==> config.mk <==
export PLATFORM = asap7
export DESIGN_NAME = write_back_stage
export DESIGN_NICKNAME = d
export VERILOG_FILES = /design/src/rtl/mips_pkg.sv /design/src/rtl/write_back_stage_retire_counter.sv /design/src/rtl/write_back_stage.sv
export SDC_FILE = /design/constraint.sdc
export NUM_CORES = 1
export LEC_CHECK = 0
export BUFFER_PORTS_ARGS = -buffer_cell BUFx2_ASAP7_75t_R
export CORE_AREA = 2 2 17.3 17.5
export CORNER = TC
export DETAILED_ROUTE_END_ITERATION = 10
export DIE_AREA = 0 0 19.3 19.5
export SYNTH_ARGS = -nofsm -noshare
export SYNTH_HDL_FRONTEND = slang
export SYNTH_SLANG_ARGS = --single-unit
==> constraint.sdc <==
# times in ps, capacitances in fF
create_clock -name clk -period 380 [get_ports clk]
set_input_delay 114 -clock clk [delete_from_list [all_inputs] [get_ports clk]]
set_output_delay 114 -clock clk [all_outputs]
set_load 2 [all_outputs]
==> src/rtl/mips_pkg.sv <==
// Shared types and constants for the 5-stage MIPS core.
// Inter-stage bundles and per-stage state encodings.
package mips_pkg;

    localparam int DATA_W     = 32;
    localparam int REG_ADDR_W = 5;

    typedef enum logic {
        WB_RUN,
        WB_HOLD
    } wb_state_t;

    typedef struct packed {
        logic                  valid;
        logic [DATA_W-1:0]     alu_result;
        logic [REG_ADDR_W-1:0] write_reg;
        logic                  regWrite;
        logic                  memToReg;
    } mem_wb_t;

endpackage

==> src/rtl/write_back_stage_retire_counter.sv <==
// Retired-instruction counter for the write-back stage.
// Wraps at 2^CNT_W; a clear request beats a simultaneous retire.
module retire_counter #(
    parameter int CNT_W = 32
) (
    input  logic             clk,
    input  logic             reset,
    input  logic             clear,
    input  logic             enable,
    output logic [CNT_W-1:0] count
);

    always_ff @(posedge clk or negedge reset) begin
        if (!reset) begin
            count <= '0;
        end else if (clear) begin
            count <= '0;
        end else if (enable) begin
            count <= count + CNT_W'(1);
        end
    end

endmodule

==> src/rtl/write_back_stage.sv <==
// MEM/WB pipeline register, write-back select and load-data hold.
// Drives the register-file write port and the WB forwarding value.
module write_back_stage #(
    parameter int DATA_W     = mips_pkg::DATA_W,
    parameter int REG_ADDR_W = mips_pkg::REG_ADDR_W,
    parameter int CNT_W      = 32
) (
    input  logic                  clk,
    input  logic                  reset,
    input  logic                  valid_ex_mem,
    input  logic [DATA_W-1:0]     alu_result_ex_mem,
    input  logic [REG_ADDR_W-1:0] write_reg_ex_mem,
    input  logic                  ctrl_regWrite_ex_mem,
    input  logic                  ctrl_memToReg_ex_mem,
    input  logic [DATA_W-1:0]     read_data_from_mem,
    input  logic                  stall,
    input  logic                  flush,
    input  logic                  cnt_clear,
    output logic [DATA_W-1:0]     write_back_data,
    output logic [REG_ADDR_W-1:0] write_reg_wb,
    output logic                  ctrl_regWrite_wb,
    output logic [CNT_W-1:0]      retired_count
);

    import mips_pkg::*;

    mem_wb_t           wb_q;
    wb_state_t         state_q;
    logic [DATA_W-1:0] hold_q;
    logic [DATA_W-1:0] load_src;

    always_ff @(posedge clk or negedge reset) begin
        if (!reset) begin
            wb_q    <= '0;
            state_q <= WB_RUN;
            hold_q  <= '0;
        end else begin
            if (flush) begin
                wb_q.valid    <= 1'b0;
                wb_q.regWrite <= 1'b0;
            end else if (!stall) begin
                wb_q <= '{
                    valid:      valid_ex_mem,
                    alu_result: alu_result_ex_mem,
                    write_reg:  write_reg_ex_mem,
                    regWrite:   ctrl_regWrite_ex_mem,
                    memToReg:   ctrl_memToReg_ex_mem
                };
            end
            // Memory re-reads every edge, so capture the live word on stall entry.
            unique case (state_q)
                WB_RUN: begin
                    if (stall && !flush) begin
                        hold_q  <= read_data_from_mem;
                        state_q <= WB_HOLD;
                    end
                end
                WB_HOLD: begin
                    if (!stall || flush) begin
                        state_q <= WB_RUN;
                    end
                end
                default: state_q <= WB_RUN;
            endcase
        end
    end

    assign load_src = (state_q == WB_HOLD) ? hold_q : read_data_from_mem;

    assign write_back_data  = wb_q.memToReg ? load_src : wb_q.alu_result;
    assign write_reg_wb     = wb_q.write_reg;
    assign ctrl_regWrite_wb = wb_q.valid & wb_q.regWrite
                            & (wb_q.write_reg != '0);

    retire_counter #(
        .CNT_W (CNT_W)
    ) u_retire_counter (
        .clk    (clk),
        .reset  (reset),
        .clear  (cnt_clear),
        .enable (wb_q.valid & ~stall),
        .count  (retired_count)
    );

endmodule

## Word level (Yosys, flattened, before mapping)

Index checks and enable logic that the tools add are counted.

- Bits in registers: 105
- Bits of input ports: 77
- Output and inout bits: 70
- Logic and storage cells: 34

- Add/sub/neg operators: 1
- Equal/unequal tests: 1
- Multiplexer cells: 10
- Bitwise logic cells: 6
- Reductions and logical operators: 8

Operator list:

| kind | count |
|---|---|
| 2-to-1 mux 32 bit | 4 |
| 2-to-1 mux 40 bit | 1 |
| adder 32 x 1 -> 32 bit (second input constant) | 1 |
| nonzero test 5 bit | 1 |
| 2-to-1 mux 1 bit | 4 |
| AND reduction 2 bit | 2 |
| AND 1 bit | 3 |
| inverter 1 bit | 3 |
| zero test 1 bit | 2 |
| != test 2 x 1 -> 1 bit (second input constant) | 1 |
| case mux 1 bit (2 select lines) | 1 |
| nonzero test 2 bit | 1 |
| logical AND 1 bit | 1 |
| logical OR 1 bit | 1 |

## Longest topological paths before layout

- Depth in word-level cells: 4
- Gate-level depth with buffers: 6
- Depth with buffers taken out: 5

## Modules after synthesis

From an unflattened synthesis, not the netlist that was laid out.

- Cells, all modules: 597
- Area total of the unflattened synthesis: 85.366 um2

By module, submodules not included:

| module | instances | cells an instance | area each (um2) | seq. area each (um2) |
|---|---|---|---|---|
| write_back_stage | 1 | 406 | 58.305 | 27.673 |
| retire_counter | 1 | 191 | 27.060 | 12.131 |

## Worst setup path before layout

No wires, ideal clock.

- Kind: input port to flip-flop
- Start: input stall
- End: register u_retire_counter.count[26]
- Setup time: 18.8 ps
- Data arrival time: 302.2 ps
- Data required time: 361.2 ps
- Setup slack: 59.0 ps
- Stages: 5
- Buffers on the path: 0
- Cells stage by stage: OR5x1 OR3x1 OR4x1 XNOR2x1 AND2x2

- Longest elaborated chain between the ends: 3

RTL lines:

| item | line | text |
|---|---|---|
| start: declaration | write_back_stage.sv:16 | `input logic stall,` |
| inverter 1 bit (no source line) | - |  |
| AND 1 bit | write_back_stage.sv:81 | `.enable (wb_q.valid & ~stall),` |
| nonzero test 2 bit (no source line) | - |  |
| end signal: assignment | write_back_stage_retire_counter.sv:19 | `count <= count + CNT_W'(1);` |
| end: declaration | write_back_stage_retire_counter.sv:10 | `output logic [CNT_W-1:0] count` |

No other way between the ends.
A chain may end at the register's enable or synchronous reset.

## Worst setup path in the final report

- Start: register state_q
- End: output write_back_data[1]

- Longest elaborated chain between the ends: 2

RTL lines:

| item | line | text |
|---|---|---|
| start: declaration | write_back_stage.sv:28 | `wb_state_t state_q;` |
| start signal: assignment | write_back_stage.sv:35 | `state_q <= WB_RUN;` |
| start signal: assignment | write_back_stage.sv:55 | `state_q <= WB_HOLD;` |
| start signal: assignment | write_back_stage.sv:60 | `state_q <= WB_RUN;` |
| 2-to-1 mux 32 bit | write_back_stage.sv:68 | `assign load_src = (state_q == WB_HOLD) ? hold_q : read_data_from_mem;` |
| 2-to-1 mux 32 bit | write_back_stage.sv:70 | `assign write_back_data = wb_q.memToReg ? load_src : wb_q.alu_result;` |
| end: declaration | write_back_stage.sv:19 | `output logic [DATA_W-1:0] write_back_data,` |

No other way between the ends.

==> flow_summary_export.csv <==
group,metric,value,unit
worst_hold_path,hp-class,"in -> async",
routing,wl_per_cell,2.155,um
sta,relSlewSlack,0.6013,
sta,maxSlewViolCount,0,
cts,cts_max_level,3,
routing,drc,0,
finish,finish.utilization,0.4406,
worst_setup_path,end_kind,"output pin",
floorplanning,pin_count,147,
place,numPortBuffers,146,
power,power.total,0.0006746,W
worst_setup_path,cp.required,266,ps
grt,grt_max_degree,76,
sta,fin_crit,388.0,ps
cts,cts_tree,"done",
power,p_leak,67.91,nW
finish,instances_no_fill,910,
routing,ant_nets,0,
place,placed_cells,891,
logic_synthesis,syn_avg_cell_area,0.1454,um^2
routing,finalWirelength,1961,um
cts,cts_made_buffers,9,
grt,grt_pass1_wl,2975,um
floorplanning,die_w,19.30,um
sta,whs,47.76,ps
power,power_density,6650,nW/um^2
sta,setup_tns,-114.4,ps
logic_synthesis,ys_seq_area_frac,0.4959,
floorplanning,initial_core_util,0.3486,
logic_synthesis,synth_seq_cells,105,
finish,antenna_cells,0,
sta,period_share,1.021,
outcome,status,"finished with violations",
logic_synthesis,synth_area,80.26,um^2
logic_synthesis,syn_inst,552,
place,hpwlAfterDp,1439,um
sta,final_hold_viol_count,0,
cts,cts_sinks,105,
sta,fin_ws,-7.996,ps
floorplanning,rows,56,
sta,rsz0062_at_grt,"true",
worst_setup_path,path_class,"reg -> out",
place,gp_congestion,0.5212,
grt,grt_util_all_layers,0.06142,
sta,fin_worst_skew,5.236,ps
floorplanning,die-area,376.4,um^2
worst_setup_path,cp_data_arrival_time,274,ps
cts,clock_latency,69,ps
routing,drtIter0Drc,173,
routing,vias_per_cell,6.574,
grt,overflow,0,
cts,clkSlewWorstSetupHoldPaths,35,ps
finish,drive_gt1_frac,0.3120,
worst_setup_path,cp_max_fo,10,
power,vdd_drop_max,1.965,mV
logic_synthesis,ys_types,25,
floorplanning,die_h,19.50,um
cts,hold_buffers,0,
logic_synthesis,synth_warnings,1,
grt,first_global_vias,5257,
worst_setup_path,critPathLaunchType,"register",
run,maxCapViolCount,0,
floorplanning,core_area,230.2,um^2
sta,worstMarginPinSlew,127.6,ps
routing,dr.pass1.iters,4,
routing,routed-via-count,5982,
sta,setup_viol,32,
finish,area_growth,26.39,%
finish,fillers,1217,
cts,root_buffer,"BUFx4",
cts,ctsLongestPathBuffers,2,
sta,clock.fmax,2577,MHz
outcome,violations,"negative setup slack",
finish,nets,870,
## registers in the layout (all words and copies together) (netlist names)
register	flops
u_retire_counter.count	32
state_q	1
wb_q	35
write_reg_wb	5
hold_q	32
## where the power goes
| part | internal, W | switching (W) | leakage (nW) |
|---|---|---|---|
| combinational | 0.0000972 | 0.0000980 | 49.0 |
| sequential | 0.000273 | 0.0000252 | 17.0 |
| clock | 0.0000559 | 0.000126 | 2.00 |
## final cells by class
cell class | instances | area, um^2 | area share
flip-flops and latches | 105 | 39.80 | 0.3924
multi-input cells | 366 | 35.93 | 0.3541
repair buffers | 164 | 13.73 | 0.1354
tie cells | 105 | 4.593 | 0.04527
well taps | 112 | 3.266 | 0.03219
inverters | 42 | 1.837 | 0.01811
clock inverters | 7 | 1.371 | 0.01351
clock buffers | 9 | 0.9185 | 0.009054
## placed cells by master, fill, tap and decap left out, types with 2 or more instances in the layout
cell,count
BUFx2,117
DFFASRHQNx1,105
TIEHIx1,105
NOR2x1,74
AO21x1,71
NAND2x1,44
INVx1,42
AOI21x1,37
BUFx3,36
OA211x2,34
OR4x1,20
OR3x1,18
AND3x1,15
AND2x2,11
OR2x2,10
BUFx4,10
OAI21x1,7
OR5x1,5
XNOR2x2,5
XNOR2x1,4
INVx5,3
BUFx10,3
BUFx12f,3
BUFx6f,3
NAND2x2,2
OA21x2,2
OR3x2,2
CKINVDCx5p33,2
## layer usage
metal  track usage  up-vias  wire length (um)
M1               -     2234                 -
M6               0        0                 0
M7               0        -                 0
M2          0.1517     3333               821
M5         0.02742        0               117
M3          0.1010      337               810
M4         0.02622       78               212
## worst paths after layout
check	depth (start not counted)	slack [ps]	endpoint	startpoint
max in group asynchronous	2	221	u_retire_counter.count[5]	reset
worst max register to register	5	63	u_retire_counter.count[31]	u_retire_counter.count[11]
worst min-delay path	1	48	wb_q[27]	reset
worst min register to register	1	61	u_retire_counter.count[29]	u_retire_counter.count[29]
worst max-delay path	6	-8	write_back_data[1]	state_q
min in group clk	2	57	wb_q[20]	alu_result_ex_mem[13]
## cells by family after synthesis
group,count (synthesis),synth area share
AO/OA/AOI/OAI,153,0.1984
XOR/XNOR,9,0.01871
buffers and inverters,80,0.05740
flip-flops,105,0.4959
other,1,0.0005450
AND/OR/NAND/NOR,204,0.2291
## worst max-delay path, stage by stage (launching register included)
cell and delay (ps):
DFFASRHQNx1 64, BUFx6f 27, BUFx6f 25, NAND2x1 10, OA211x2 37, AOI21x1 14
BUFx2 25
## metrics by stage
step | instance area, um^2 | setup WS [ps]
finish | 101.4 | -7.996
global route | 101.4 | -20.18
CTS | 101.3 | -10.84
detailed placement | 97.74 | 22.22
global placement | 97.74 | 27.00
floorplan | 84.81 | 59.02
## synth_stat cells (all sizes together)
cell	count	share of area
AND2	11	0.012
AND3	16	0.018
AND5	1	0.0015
AO21	71	0.077
AO211	1	0.0029
AOI21	37	0.054
AOI211	1	0.0022
BUF	38	0.035
DFFASRHQN	105	0.50
INV	42	0.023
NAND2	46	0.050
NOR2	74	0.081
OA21	2	0.0025
OA211	34	0.049
OAI21	7	0.010
OR2	10	0.011
OR3	20	0.022
OR4	21	0.027
OR5	5	0.0073
TIEHI	1	0.00054
XNOR2	9	0.019
## timing repair
item / in CTS / in global routing
setup buffers: 2 / 0
resized for setup: 38 / 3
setup endpoints to repair: 32 / 32
cloned: 1 / 0
No activity file was read; power rests on OpenSTA's default activity.
